--- src/rtl/waveform_ctrl_defs.vh ---
// Shared encodings for the waveform playback controller: FSM state codes and
// the terminal-count rule that makes a programmed period of 0 behave as 1.
`ifndef WAVEFORM_CTRL_DEFS_VH
`define WAVEFORM_CTRL_DEFS_VH

`define WPC_ST_IDLE    2'd0
`define WPC_ST_LOADED  2'd1
`define WPC_ST_PLAYING 2'd2

// Terminal count of the sample timer is max(p, 1) - 1, evaluated at width w.
`define WPC_PERIOD_LAST(p, w) (((p) > w'(1)) ? ((p) - w'(1)) : w'(0))

`endif

--- src/rtl/waveform_playback_ctrl_pkg.sv ---
// Types shared by the waveform playback controller and its sub-blocks.
package waveform_playback_ctrl_pkg;

`include "waveform_ctrl_defs.vh"

  typedef enum logic [1:0] {
    StIdle    = `WPC_ST_IDLE,
    StLoaded  = `WPC_ST_LOADED,
    StPlaying = `WPC_ST_PLAYING
  } state_e;

  localparam int unsigned WORD_W = 32;
  localparam int unsigned HALF_W = 16;

endpackage

--- src/rtl/sample_period_timer.sv ---
// Wrapping up-counter that paces playback; tick is high while the count is 0.
// The period is captured on clr and at every wrap so changes apply per sample.
`include "waveform_ctrl_defs.vh"

module sample_period_timer #(
  parameter int unsigned PERIOD_W = 16
) (
  input  logic                clk,
  input  logic                reset,
  input  logic                clr,
  input  logic                en,
  input  logic [PERIOD_W-1:0] period,
  output logic                tick
);

  logic [PERIOD_W-1:0] count_q, count_d;
  logic [PERIOD_W-1:0] period_q, period_d;
  logic [PERIOD_W-1:0] last;

  assign last = `WPC_PERIOD_LAST(period_q, PERIOD_W);
  assign tick = (count_q == '0);

  always_comb begin
    count_d  = count_q;
    period_d = period_q;
    if (clr) begin
      count_d  = '0;
      period_d = period;
    end else if (en) begin
      if (count_q >= last) begin
        count_d  = '0;
        period_d = period;
      end else begin
        count_d = count_q + PERIOD_W'(1);
      end
    end
  end

  always_ff @(posedge clk or posedge reset) begin
    if (reset) begin
      count_q  <= '0;
      period_q <= '0;
    end else begin
      count_q  <= count_d;
      period_q <= period_d;
    end
  end

endmodule

--- src/rtl/waveform_playback_ctrl.sv ---
// Waveform table sequencer: packs host halfwords into a 32-bit BRAM table and
// plays the table back at a programmable sample period, one-shot or looped.
module waveform_playback_ctrl
  import waveform_playback_ctrl_pkg::*;
#(
  parameter int unsigned ADDR_W   = 10,
  parameter int unsigned PERIOD_W = 16
) (
  input  logic                clk,
  input  logic                reset,
  input  logic                clear,
  input  logic                pipe_in_write,
  input  logic [HALF_W-1:0]   pipe_in_data,
  input  logic                start,
  input  logic                stop,
  input  logic                loop_en,
  input  logic [PERIOD_W-1:0] period,
  output logic                bram_we,
  output logic [ADDR_W-1:0]   bram_waddr,
  output logic [WORD_W-1:0]   bram_wdata,
  output logic [ADDR_W-1:0]   bram_raddr,
  input  logic [WORD_W-1:0]   bram_rdata,
  output logic [WORD_W-1:0]   wave,
  output logic                wave_valid,
  output logic [ADDR_W:0]     length,
  output logic                busy,
  output logic                done,
  output logic                load_err
);

  localparam int unsigned LEN_W = ADDR_W + 1;
  localparam logic [LEN_W-1:0] FULL_LEN = {1'b1, {ADDR_W{1'b0}}};

  state_e state_q, state_d;

  logic              half_q;
  logic [HALF_W-1:0] hi_q;
  logic [LEN_W-1:0]  len_q;
  logic              err_q;
  logic              we_q;
  logic [ADDR_W-1:0] waddr_q;
  logic [WORD_W-1:0] wdata_q;

  logic [ADDR_W-1:0] raddr_q;
  logic              tail_q;
  // Read pipeline: issue stage marks the BRAM sampling edge, capture stage
  // holds the registered BRAM output one more clock before it reaches wave.
  logic              issue_vld_q, issue_last_q;
  logic              cap_vld_q, cap_last_q;
  logic [WORD_W-1:0] cap_data_q;
  logic [WORD_W-1:0] wave_q;
  logic              wave_valid_q, done_q, busy_q;

  logic             playing, full, flush;
  logic             start_cmd, do_start;
  logic             wr_accept, wr_drop;
  logic             tick, fire, last_read, finish, timer_clr;
  logic [LEN_W-1:0] last_idx;

  always_comb begin
    playing   = (state_q == StPlaying);
    full      = (len_q == FULL_LEN);
    flush     = playing && stop && !clear;
    start_cmd = !clear && !stop && start && !pipe_in_write && !playing;
    do_start  = start_cmd && (state_q == StLoaded);
    wr_accept = !clear && pipe_in_write && !playing && !full;
    wr_drop   = !clear && pipe_in_write && (playing || full);
    last_idx  = len_q - LEN_W'(1);
    last_read = ({1'b0, raddr_q} == last_idx);
    fire      = playing && !clear && !stop && !tail_q && tick;
    finish    = playing && !clear && !stop && cap_vld_q && cap_last_q;
    timer_clr = clear || stop || do_start;
  end

  always_comb begin
    state_d = state_q;
    unique case (state_q)
      StIdle:    if (wr_accept && half_q) state_d = StLoaded;
      StLoaded:  if (do_start) state_d = StPlaying;
      StPlaying: if (stop || finish) state_d = StLoaded;
      default:   state_d = StIdle;
    endcase
    if (clear) state_d = StIdle;
  end

  sample_period_timer #(
    .PERIOD_W(PERIOD_W)
  ) u_timer (
    .clk   (clk),
    .reset (reset),
    .clr   (timer_clr),
    .en    (playing),
    .period(period),
    .tick  (tick)
  );

  always_ff @(posedge clk or posedge reset) begin
    if (reset) begin
      state_q      <= StIdle;
      half_q       <= 1'b0;
      hi_q         <= '0;
      len_q        <= '0;
      err_q        <= 1'b0;
      we_q         <= 1'b0;
      waddr_q      <= '0;
      wdata_q      <= '0;
      raddr_q      <= '0;
      tail_q       <= 1'b0;
      issue_vld_q  <= 1'b0;
      issue_last_q <= 1'b0;
      cap_vld_q    <= 1'b0;
      cap_last_q   <= 1'b0;
      cap_data_q   <= '0;
      wave_q       <= '0;
      wave_valid_q <= 1'b0;
      done_q       <= 1'b0;
      busy_q       <= 1'b0;
    end else begin
      state_q      <= state_d;
      busy_q       <= (state_d == StPlaying);
      we_q         <= 1'b0;
      wave_valid_q <= 1'b0;
      done_q       <= 1'b0;
      if (clear) begin
        half_q       <= 1'b0;
        len_q        <= '0;
        err_q        <= 1'b0;
        raddr_q      <= '0;
        tail_q       <= 1'b0;
        issue_vld_q  <= 1'b0;
        issue_last_q <= 1'b0;
        cap_vld_q    <= 1'b0;
        cap_last_q   <= 1'b0;
      end else begin
        if (wr_drop || (start_cmd && half_q)) err_q <= 1'b1;

        // First halfword of a pair is the upper half of the sample.
        if (wr_accept) begin
          if (half_q) begin
            we_q    <= 1'b1;
            waddr_q <= len_q[ADDR_W-1:0];
            wdata_q <= {hi_q, pipe_in_data};
            len_q   <= len_q + LEN_W'(1);
            half_q  <= 1'b0;
          end else begin
            hi_q   <= pipe_in_data;
            half_q <= 1'b1;
          end
        end else if (start_cmd && half_q) begin
          half_q <= 1'b0;
        end

        if (do_start) begin
          raddr_q <= '0;
          tail_q  <= 1'b0;
        end else if (fire) begin
          if (last_read) begin
            raddr_q <= '0;
            tail_q  <= !loop_en;
          end else begin
            raddr_q <= raddr_q + ADDR_W'(1);
          end
        end

        if (flush) begin
          issue_vld_q  <= 1'b0;
          issue_last_q <= 1'b0;
          cap_vld_q    <= 1'b0;
          cap_last_q   <= 1'b0;
        end else begin
          issue_vld_q  <= fire;
          issue_last_q <= fire && last_read && !loop_en;
          cap_vld_q    <= issue_vld_q;
          cap_last_q   <= issue_last_q;
          if (issue_vld_q) cap_data_q <= bram_rdata;
          if (cap_vld_q) begin
            wave_q       <= cap_data_q;
            wave_valid_q <= 1'b1;
            done_q       <= cap_last_q;
          end
        end
      end
    end
  end

  assign bram_we    = we_q;
  assign bram_waddr = waddr_q;
  assign bram_wdata = wdata_q;
  assign bram_raddr = raddr_q;
  assign wave       = wave_q;
  assign wave_valid = wave_valid_q;
  assign length     = len_q;
  assign busy       = busy_q;
  assign done       = done_q;
  assign load_err   = err_q;

endmodule

--- config.mk ---
export PLATFORM = asap7
export DESIGN_NAME = waveform_playback_ctrl
export DESIGN_NICKNAME = d
export VERILOG_FILES = /design/src/rtl/waveform_playback_ctrl_pkg.sv /design/src/rtl/sample_period_timer.sv /design/src/rtl/waveform_playback_ctrl.sv
export VERILOG_INCLUDE_DIRS = /design/src /design/src/rtl
export SDC_FILE = /design/constraint.sdc
export NUM_CORES = 1
export LEC_CHECK = 0
export BUFFER_PORTS_ARGS = -buffer_cell BUFx2_ASAP7_75t_R
export CAP_MARGIN = 20
export CORE_ASPECT_RATIO = 0.9
export CORE_MARGIN = 1.5
export CORE_UTILIZATION = 40
export CORNER = BC
export DETAILED_ROUTE_END_ITERATION = 10
export SYNTH_ARGS = -nofsm -noshare
export SYNTH_HDL_FRONTEND = slang
export SYNTH_SLANG_ARGS = --single-unit
--- constraint.sdc ---
# times in ps, capacitances in fF
create_clock -name clk -period 500 [get_ports clk]
set_input_delay 25 -clock clk [delete_from_list [all_inputs] [get_ports clk]]
set_output_delay 25 -clock clk [all_outputs]
set_load 5 [all_outputs]
# Word-level counts from Yosys, hierarchy flattened
# Cells that the tools add are included.
dict set report classes {
  add_sub_neg 5
  order_cmp 2
  eq_ne 5
  mux 46
  bitwise_logic 3
  n_reduce_logical 50
}
# operator count
set ops {}
lappend ops {{$mux 16} 7}
lappend ops {{$mux 10} 4}
lappend ops {{$mux 11} 3}
lappend ops {{$mux 1} 27}
lappend ops {{$logic_and 1x1->1} 21}
lappend ops {{$add 16x1->16 const B} 1}
lappend ops {{$ge 16x16->1} 1}
lappend ops {{$gt 16x1->1 const B} 1}
lappend ops {{$logic_not 16->1} 1}
lappend ops {{$sub 16x1->16 const B} 1}
lappend ops {{$reduce_and 3->1} 4}
lappend ops {{$add 11x1->11 const B} 1}
lappend ops {{$eq 10x11->1} 1}
lappend ops {{$eq 11x11->1 const B} 1}
lappend ops {{$sub 11x1->11 const B} 1}
lappend ops {{$add 10x1->10 const B} 1}
lappend ops {{$reduce_bool 2->1} 5}
lappend ops {{$reduce_bool 3->1} 3}
lappend ops {{$mux 2} 4}
lappend ops {{$logic_not 1->1} 7}
lappend ops {{$pmux 2 s3} 1}
lappend ops {{$reduce_and 2->1} 3}
lappend ops {{$logic_or 1x1->1} 5}
lappend ops {{$eq 2x2->1 const B} 2}
lappend ops {{3 further kinds} 5}
dict set report word_totals {
  register_bits 188
  in_bits 71
  output_inout_bits 100
  elab_cells 132
}

# Longest topological paths before layout
# Gate-level depths: netlist of run 1.
dict set report depth {
  word_depth 10
  mapped_depth 14
}

# Modules after synthesis
# Synthesis of run 1 repeated with hierarchy kept, for this count alone.
dict set report hier_totals {
  cells_unflattened 946
  hier_area_um2 140.566
}
# mod instances cells_per_inst area_per_inst_um2 seq_area_each_um2
set modules_own_cells {}
lappend modules_own_cells {waveform_playback_ctrl 1 687 105.209 58.757}
lappend modules_own_cells {sample_period_timer 1 259 35.356 12.131}

# Worst setup path after synthesis of run 1
# OpenSTA, ideal clock, no wires.
dict set report synth_timing {
  kind {flip-flop to flip-flop}
  start {register u_timer.period_q[4]}
  end {register u_timer.period_q[12]}
  setup_time_ps 15.4
  arrival_ps 291.2
  t_required_ps 484.6
  slack_ps 193.4
  path_stages_with_launch 13
  path_buffers 3
  synth_period_minus_slack_ps 306.6
  path_cell_list {DFFASRHQNx1 > AND4x1 > BUFx3 > AND4x1 > XNOR2x2 > AO21x1 > AO221x1 > OA211x2 > BUFx3 > BUFx6f > AND2x2 > AO31x2 > AOI211x1}
}
dict set report synth_via {
  elab_chain_cells 5
  elab_cells_between_ends 6
}
# item line
set synth_lines {}
lappend synth_lines {{from (decl)} sample_period_timer.sv:17} ;# logic [PERIOD_W-1:0] period_q, period_d;
lappend synth_lines {{from (signal assigned)} sample_period_timer.sv:45} ;# period_q <= period_d;
lappend synth_lines {{$sub 16x1->16 (no source line) / $gt 16x1->1 (equally long branches)} n/a}
lappend synth_lines {{$mux 16 (no source line) *} n/a}
lappend synth_lines {{$ge 16x16->1 *} sample_period_timer.sv:30} ;# if (count_q >= last) begin
lappend synth_lines {{$reduce_bool 2->1 (no source line) *} n/a}
lappend synth_lines {{$reduce_and 2->1 (no source line) *} n/a}
# Every way passes the cells marked *; elsewhere a longest branch is shown, timed or not.
# A chain may end at the register's enable or synchronous reset.

# Worst setup path after layout of run 1
dict set report layout_timing {
  start {register u_timer.period_q[1]}
  end {register u_timer.period_q[5]}
}
# Same word-level chain as after synthesis.

==> results of run 1 <==
## Yosys cell counts, types with 11 or more instances
library cell	instances
OA21x2	137
NOR2x1	13
AO31x2	16
DFFASRHQNx1	187
OA211x2	14
AND3x1	40
OR2x2	26
INVx1	140
BUFx3	11
AOI211x1	16
AO32x1	19
BUFx2	46
AO21x1	22
OAI21x1	12
NOR3x1	17
AND2x2	59
XNOR2x2	30
NAND2x1	123
OR3x1	36
BUFx6f	11
## kinds of logic (layout without fill, tap and decap cells)
kind of cell / after synthesis / count (layout) / share of synthesized area [%]
AND/OR/NAND/NOR: 344 / 344 / 21.0
AO/OA/AOI/OAI: 265 / 265 / 20.6
buffers and inverters: 210 / 552 / 7.95
flip-flops: 187 / 187 / 46.1
XOR/XNOR: 41 / 41 / 4.31
adder cells (fa/ha/maj): 1 / 1 / 0.0853
other: 1 / 187 / 0.0284
## critical path, cell delays in order (launching register included)
cell and delay (ps):
DFFASRHQNx1 59, AND4x1 54, AND4x1 32, XNOR2x2 30, NAND3x1 13, AO221x1 21
OA211x2 48, AND2x4 43, NOR3x1 21, BUFx2 22, AOI211x1 10
## worst paths after layout
kind / to / cells past startpoint / slack [ps]
setup / recovery: u_timer.period_q[5] / 10 / 95
hold reg to reg: cap_last_q / 1 / 36
min in group asynchronous: cap_data_q[12] / 5 / 6
hold / removal: half_q / 4 / 5
setup reg to reg: u_timer.period_q[5] / 10 / 95
max in group asynchronous: bram_wdata[24] / 6 / 401
## state kept, by name, summed over array words and instances, names as in the netlist, 10 cells and up
name              count
u_timer.count_q      16
bram_raddr           10
u_timer.period_q     16
hi_q                 16
bram_wdata           32
bram_waddr           10
length               11
wave                 32
cap_data_q           32
## routing by layer
metal | up-vias | GRT usage, %
M5 | 0 | 2.34
M4 | 132 | 2.06
M2 | 6269 | 18.2
M7 | - | 0
M1 | 4311 | -
M6 | 0 | 0
M3 | 525 | 15.8
## area by class of cell
class,count,share of cell area (%)
Clock inverter,10,0.820
Multi-Input combinational cell,651,36.5
Inverter,141,3.23
Tie cell,187,4.22
Tap cell,136,2.05
Sequential cell,187,36.6
Clock buffer,21,2.11
Timing Repair Buffer,380,14.5
## stage by stage
| stage | hold slack [ps] | util [%] |
|---|---|---|
| after global placement | 35.4 | 45.7 |
| after floorplan | 22.2 | - |
| final | 4.52 | 51.2 |
| after global routing | 0.296 | 51.2 |
| after detailed placement | 35.7 | 45.7 |
| after CTS | 0.554 | 51.2 |
## report_power, final
part	switching [mW]	total [mW]	internal (mW)
Clock	0.227	0.468	0.242
Sequential	0.0404	0.569	0.529
Combinational	0.232	0.440	0.208
==> metrics.yaml, run 1 <==
status: "completed"
first_pass_iters: 3
nFillCells: 2041
period_minus_slack_ps: 405
routedWlPerCell_um: 1.91
ys_types: 42
final_cell_mix: "BUFx2, DFFASRHQNx1, TIEHIx1, OA21x2, INVx1"
path_clk_slew_ps: 14
rows: 68
holdCritStartpoint: "clear"
cts.sinks: 187
min_path_type: "input pin to flip-flop"
critPathLaunch: "u_timer.period_q[1]"
core_area_um2: 379
ios: 171
gp_congestion: 0.537
arrival_ps: 453
place_area_um2: 173
synth.area.top_cells: "DFFASRHQNx1, OA21x2, NAND2x1"
top_layer: "M5"
dr_wl_m3_um: 1590
power_mw: 1.48
ys_seq_area_share_pct: 46.1
dieArea_um2: 511
synth_top_area_share_pct: 46.1
dp.cells: 1478
dieHeight_um: 21.6
setup_violations: 0
fmax_ghz: 2.47
syn_inst: 1049
worst_pin_slew_ps: 278
cts_max_path_buffers: 2
hold_viol: 0
syn_area_um2: 154
root_buffer: "BUFx4"
antenna_cells: 0
powerDensity_nw_per_um2: 7630
cts_tree: "built"
mostFrequentLayoutCell: "BUFx2"
skew_ps: 4.44
final_area_um2: 194
die_w_um: 23.7
finalNonFillerCells: 1713
viasPerCell: 6.56
timing.rr.start: "u_timer.period_q[1]"
crit_fanout: 40
start_util_pct: 40.6
async_flop_share_pct: 100
yosysWarnings: 1
dp_slack_ps: 127
worst_slack_ps: 94.8
grt_max_degree: 66
drive_above_1_share_pct: 45.5
critPathRequiredTime_ps: 548
clock_latency_ps: 65
ctsResizeCount: 0
grt_pass1_vias: 10432
route.vias.total: 11237
vdd_drop_max_mv: 3.31
cts_buffers: 17
post-cts-setup-buffers: 0
drcViolationCount: 0
leakagePower_nw: 100
grt_overflow_total: 0
postCtsHoldBufs: 204
max-cap-violations: 0
cts_max_level: 4
grt_pass1_wl_um: 5250
layout.nets: 1636
endpoint_kind: "flip-flop"
ant_nets: 0
maxSlewHeadroom_pct: 13.3
fin_tns_setup_ps: 0
drt_iter0_drc: 252
yosysTopAreaCell: "DFFASRHQNx1"
maxSlewViolCount: 0
syn_to_final_growth_pct: 26.0
drt_wl_total_um: 3280
routed-wl-m4_um: 236
multi_input_area_um2: 70.7
synth.avg_cell_area_um2: 0.147
fin_crit_sh_pct: 81.0
critPathLaunchType: "flip-flop"
portBuffers: 170
synth_ff_type: "DFFASRHQNx1"
track_usage_pct: 7.86
critPathKind: "flip-flop to flip-flop"
wl_m2_um: 1310
dp_hpwl_um: 2260
regArea_um2: 70.9
ys_seq_elements: 187
rsz0062_at_grt: "false"
No activity file was read; power rests on OpenSTA's default activity.
==> run 2: changes to the inputs <==
==> constraint.sdc (replaced) <==
# times in ps, capacitances in fF
create_clock -name clk -period 370 [get_ports clk]
set_input_delay 18.5 -clock clk [delete_from_list [all_inputs] [get_ports clk]]
set_output_delay 18.5 -clock clk [all_outputs]
set_load 5 [all_outputs]
==> metrics.yaml, run 2 (synthesis results as in run 1) <==
grt_max_degree: 85
fin_tns_setup_ps: 0
core_area_um2: 379
fmax_ghz: 2.80
post-cts-setup-buffers: 0
worst_pin_slew_ps: 140
dr_wl_m3_um: 1720
postCtsHoldBufs: 266
critPathKind: "flip-flop to flip-flop"
grt_overflow_total: 0
crit_top_cell: "AND4x1"
grt_pass1_vias: 10914
leakagePower_nw: 107
rsz0062_at_grt: "false"
portBuffers: 170
first_pass_iters: 6
ant_nets: 0
path_clk_slew_ps: 15
critPathMaxStageDelay_ps: 51
mostFrequentLayoutCell: "BUFx2"
cts_buffers: 17
drive_above_1_share_pct: 48.5
drt_wl_total_um: 3440
netSwitchingFraction_pct: 34.6
finalNonFillerCells: 1805
cts.sinks: 187
cts_max_level: 4
status: "completed"
fin_crit_sh_pct: 96.6
dp.cells: 1503
p_clk_share_pct: 32.0
vdd_drop_max_mv: 4.04
nFillCells: 1995
die_w_um: 23.7
final_cell_mix: "BUFx2, DFFASRHQNx1, TIEHIx1, OA21x2, INVx1"
max-cap-violations: 0
endpoint_kind: "flip-flop"
worst-path-buf-inv: 1
wl_m2_um: 1350
grt_pass1_wl_um: 5440
crit_fanout: 34
start_util_pct: 40.6
p_switching_mw: 0.711
syn_to_final_growth_pct: 31.0
drcViolationCount: 0
ctsResizeCount: 0
post-route-util_pct: 53.2
dp_hpwl_um: 2310
route.vias.total: 11696
critPathLaunchType: "flip-flop"
hold_viol: 0
routed-wl-m4_um: 236
path_delay_family: "simple AND/OR/NAND/NOR gates"
dieArea_um2: 511
clock_latency_ps: 69
power_mw: 2.05
cts_max_path_buffers: 2
track_usage_pct: 8.14
skew_ps: 9.28
gp_congestion: 0.549
ios: 171
root_buffer: "BUFx4"
layout.nets: 1727
power_frac_comb_pct: 30.8
maxSlewHeadroom_pct: 56.1
rows: 68
intPower_mw: 1.34
dieHeight_um: 21.6
arrival_ps: 406
crit_chain: "AND4x1 > AND4x1 > XNOR2x2 > AO21x1 > AO221x1 > OR3x2 > AO32x1 > AO31x2 > AOI211x1 > BUFx2"
final_area_um2: 202
routedWlPerCell_um: 1.90
slowest_stage: "DFFASRHQNx1"
antenna_cells: 0
setup_violations: 0
maxSlewViolCount: 0
pwr-share-seq_pct: 37.3
powerDensity_nw_per_um2: 10200
reg2reg_slack_ps: 13
critPathRequiredTime_ps: 419
min_path_type: "input pin to flip-flop"
place_area_um2: 176
period_minus_slack_ps: 357
drt_iter0_drc: 266
cts_tree: "built"
viasPerCell: 6.48
[run 2: worst paths after layout]
| check | end | depth (start not counted) | startpoint |
|---|---|---|---|
| max in group asynchronous | u_timer.period_q[9] | 5 | reset |
| max | u_timer.period_q[8] | 10 | u_timer.period_q[7] |
| max reg2reg | u_timer.period_q[8] | 10 | u_timer.period_q[7] |
| min in group asynchronous | wave[13] | 5 | reset |
| min | bram_wdata[8] | 5 | pipe_in_data[8] |
| min reg2reg | done | 1 | cap_last_q |
[run 2: tightest hold or removal path, delay by kind of cell]
kind	cells	cell delay, ps
AND/OR/NAND/NOR	1	16
AO/OA/AOI/OAI	1	11
buffers and inverters	3	36
[run 2: area by class of cell]
type / instances / area [um^2] / area share, %
timing repair buffer: 471 / 35.3 / 17.5
tie: 187 / 8.18 / 4.06
inverter: 141 / 6.27 / 3.11
multi-input combinational: 651 / 70.7 / 35.1
sequential: 187 / 70.9 / 35.2
clock buffer: 19 / 3.83 / 1.90
tap: 136 / 3.97 / 1.97
clock inverter: 13 / 2.45 / 1.22
[run 2: power groups by stage]
stage / Clock (mW) / Sequential (mW) / Combinational [mW]
after CTS: 0.665 / 0.765 / 0.631
after floorplan: 0 / 0.779 / 0.427
after detailed placement: 0 / 0.779 / 0.553
after global placement: 0 / 0.778 / 0.551
after global routing: 0.687 / 0.769 / 0.660
final: 0.655 / 0.765 / 0.631
[run 2: metal layers]
metal | GRT usage [%] | share of wire, %
M2 | 18.7 | 39
M3 | 16.8 | 50
M4 | 1.97 | 6.9
M5 | 2.21 | 3.8
M6 | 0 | 0
M7 | 0 | 0
[run 2: through the flow]
stage          hold WS (ps)  setup slack, ps
3_3_place_gp           28.8             37.0
5_1_grt               0.215            0.457
2_1_floorplan          15.7             63.4
6_report               4.19             12.5
4_1_cts              0.0757             18.1
3_5_place_dp           28.7             33.1
==> run 3: changes to the inputs <==
==> constraint.sdc (replaced) <==
# times in ps, capacitances in fF
create_clock -name clk -period 450 [get_ports clk]
set_input_delay 22.5 -clock clk [delete_from_list [all_inputs] [get_ports clk]]
set_output_delay 22.5 -clock clk [all_outputs]
set_load 5 [all_outputs]
==> metrics.yaml, run 3 (synthesis results as in run 1) <==
status: "completed"
critPathRequiredTime_ps: 511
wl_m2_um: 1330
cts.sinks: 187
path_clk_slew_ps: 17
min_path_type: "input pin to flip-flop"
dr_wl_m3_um: 1640
grt_pass1_vias: 10658
dieHeight_um: 21.6
portBuffers: 170
critPathKind: "flip-flop to flip-flop"
fmax_ghz: 2.58
period_minus_slack_ps: 388
crit_fanout: 19
powerDensity_nw_per_um2: 8360
skew_ps: 6.16
gp_congestion: 0.539
layout.nets: 1652
drt_iter0_drc: 247
critPathMaxStageDelay_ps: 59
syn_to_final_growth_pct: 26.8
arrival_ps: 449
crit_chain: "AND4x1 > AND3x1 > XNOR2x1 > OR3x1 > OA211x2 > OA21x2 > AO211x2 > NAND2x2 > AOI211x1 > BUFx2"
ctsResizeCount: 0
rows: 68
core_area_um2: 379
drt_wl_total_um: 3330
worst_slack_ps: 62.3
routedWlPerCell_um: 1.93
grt_overflow_total: 0
cts_buffers: 17
drcViolationCount: 0
rsz0062_at_grt: "false"
fin_tns_setup_ps: 0
first_pass_iters: 4
worst_pin_slew_ps: 152
routed-wl-m4_um: 223
maxSlewViolCount: 0
endpoint_kind: "flip-flop"
grt_pass1_wl_um: 5270
worst-path-buf-inv: 1
grt_max_degree: 58
mostFrequentLayoutCell: "BUFx2"
root_buffer: "BUFx4"
route.vias.total: 11294
clock_latency_ps: 67
hold_viol: 0
cts_tree: "built"
slowest_stage: "DFFASRHQNx1"
final_cell_mix: "BUFx2, DFFASRHQNx1, TIEHIx1, OA21x2, INVx1"
die_w_um: 23.7
antenna_cells: 0
dp_slack_ps: 82.8
setup_violations: 0
ant_nets: 0
critPathLaunchType: "flip-flop"
drive_above_1_share_pct: 46.0
dp_hpwl_um: 2300
dieArea_um2: 511
max-cap-violations: 0
viasPerCell: 6.53
maxSlewHeadroom_pct: 52.6
fin_crit_sh_pct: 86.2
path_delay_family: "simple AND/OR/NAND/NOR gates"
cts_max_level: 4
cts_max_path_buffers: 2
vdd_drop_max_mv: 4.21
leakagePower_nw: 101
track_usage_pct: 7.89
ios: 171
start_util_pct: 40.6
[run 3: changes by cell type in the layout (fill, tap and decap cells not counted), moves of 2 or more]
cell,before,now
BUFx2,440,386
BUFx3,22,7
BUFx6f,9,3
INVx3,2,5
BUFx12,2,0
CKINVDCx6p67,2,0
CKINVDCx8,0,2
INVx5,5,3
[run 3: per-stage QoR]
stage / hold slack (ps) / std cells / power [mW] / instance area [um^2] / utilization, %
final: 2.62 / 1729 / 1.63 / 195 / 51.5
after global routing: 0.402 / 1729 / 1.68 / 195 / 51.5
after CTS: 0.0366 / 1725 / 1.64 / 195 / 51.4
after detailed placement: 33.0 / 1483 / 1.09 / 174 / 45.9
after global placement: 32.8 / 1482 / 1.09 / 173 / 45.8
after floorplan: 19.7 / 1235 / 0.996 / 162 / -
[run 3: layout make-up]
type / count / area, um^2
tie cells: 187 / 8.18
well taps: 136 / 3.97
repair buffers: 396 / 29.4
flip-flops and latches: 187 / 70.9
inverters: 141 / 6.25
multi-input cells: 651 / 70.7
clock inverters: 12 / 1.98
fillers: 2000 / 184
clock buffers: 19 / 3.62
[run 3: per-layer routing]
layer	vias up	share of wire, %	global-route usage [%]
M1	4342	-	-
M2	6254	40	18.2
M3	555	49	16.1
M4	143	6.7	1.87
M5	0	4.2	2.39
M6	0	0	0
M7	-	0	0
[run 3: timing repair]
action	4_1_cts	5_1_grt
hold endpoints to repair	115	4
hold buffers	211	4
setup buffers	0	0
endpoints found under the setup margin	0	0
[run 3: worst min-delay path, stage by stage]
cell	delay [ps]
BUFx2	10
BUFx2	13
OR3x1	18
INVx1	7
AOI211x1	12
[run 3: worst paths after layout]
path / start / to / slack, ps / cells after the start
setup / recovery: u_timer.period_q[1] / u_timer.period_q[7] / 62 / 10
hold / removal: period[12] / u_timer.period_q[12] / 3 / 5
setup reg to reg: u_timer.period_q[1] / u_timer.period_q[7] / 62 / 10
hold reg to reg: issue_last_q / cap_last_q / 36 / 1
max in group asynchronous: reset / wave[19] / 352 / 7
min in group asynchronous: reset / cap_vld_q / 15 / 6
[run 3: power by group]
| group | switching (mW) | internal, mW | leakage (nW) |
|---|---|---|---|
| logic | 0.259 | 0.234 | 75.1 |
| registers | 0.0452 | 0.587 | 21.6 |
| clock network | 0.261 | 0.243 | 4.39 |
| total | 0.566 | 1.06 | 101 |
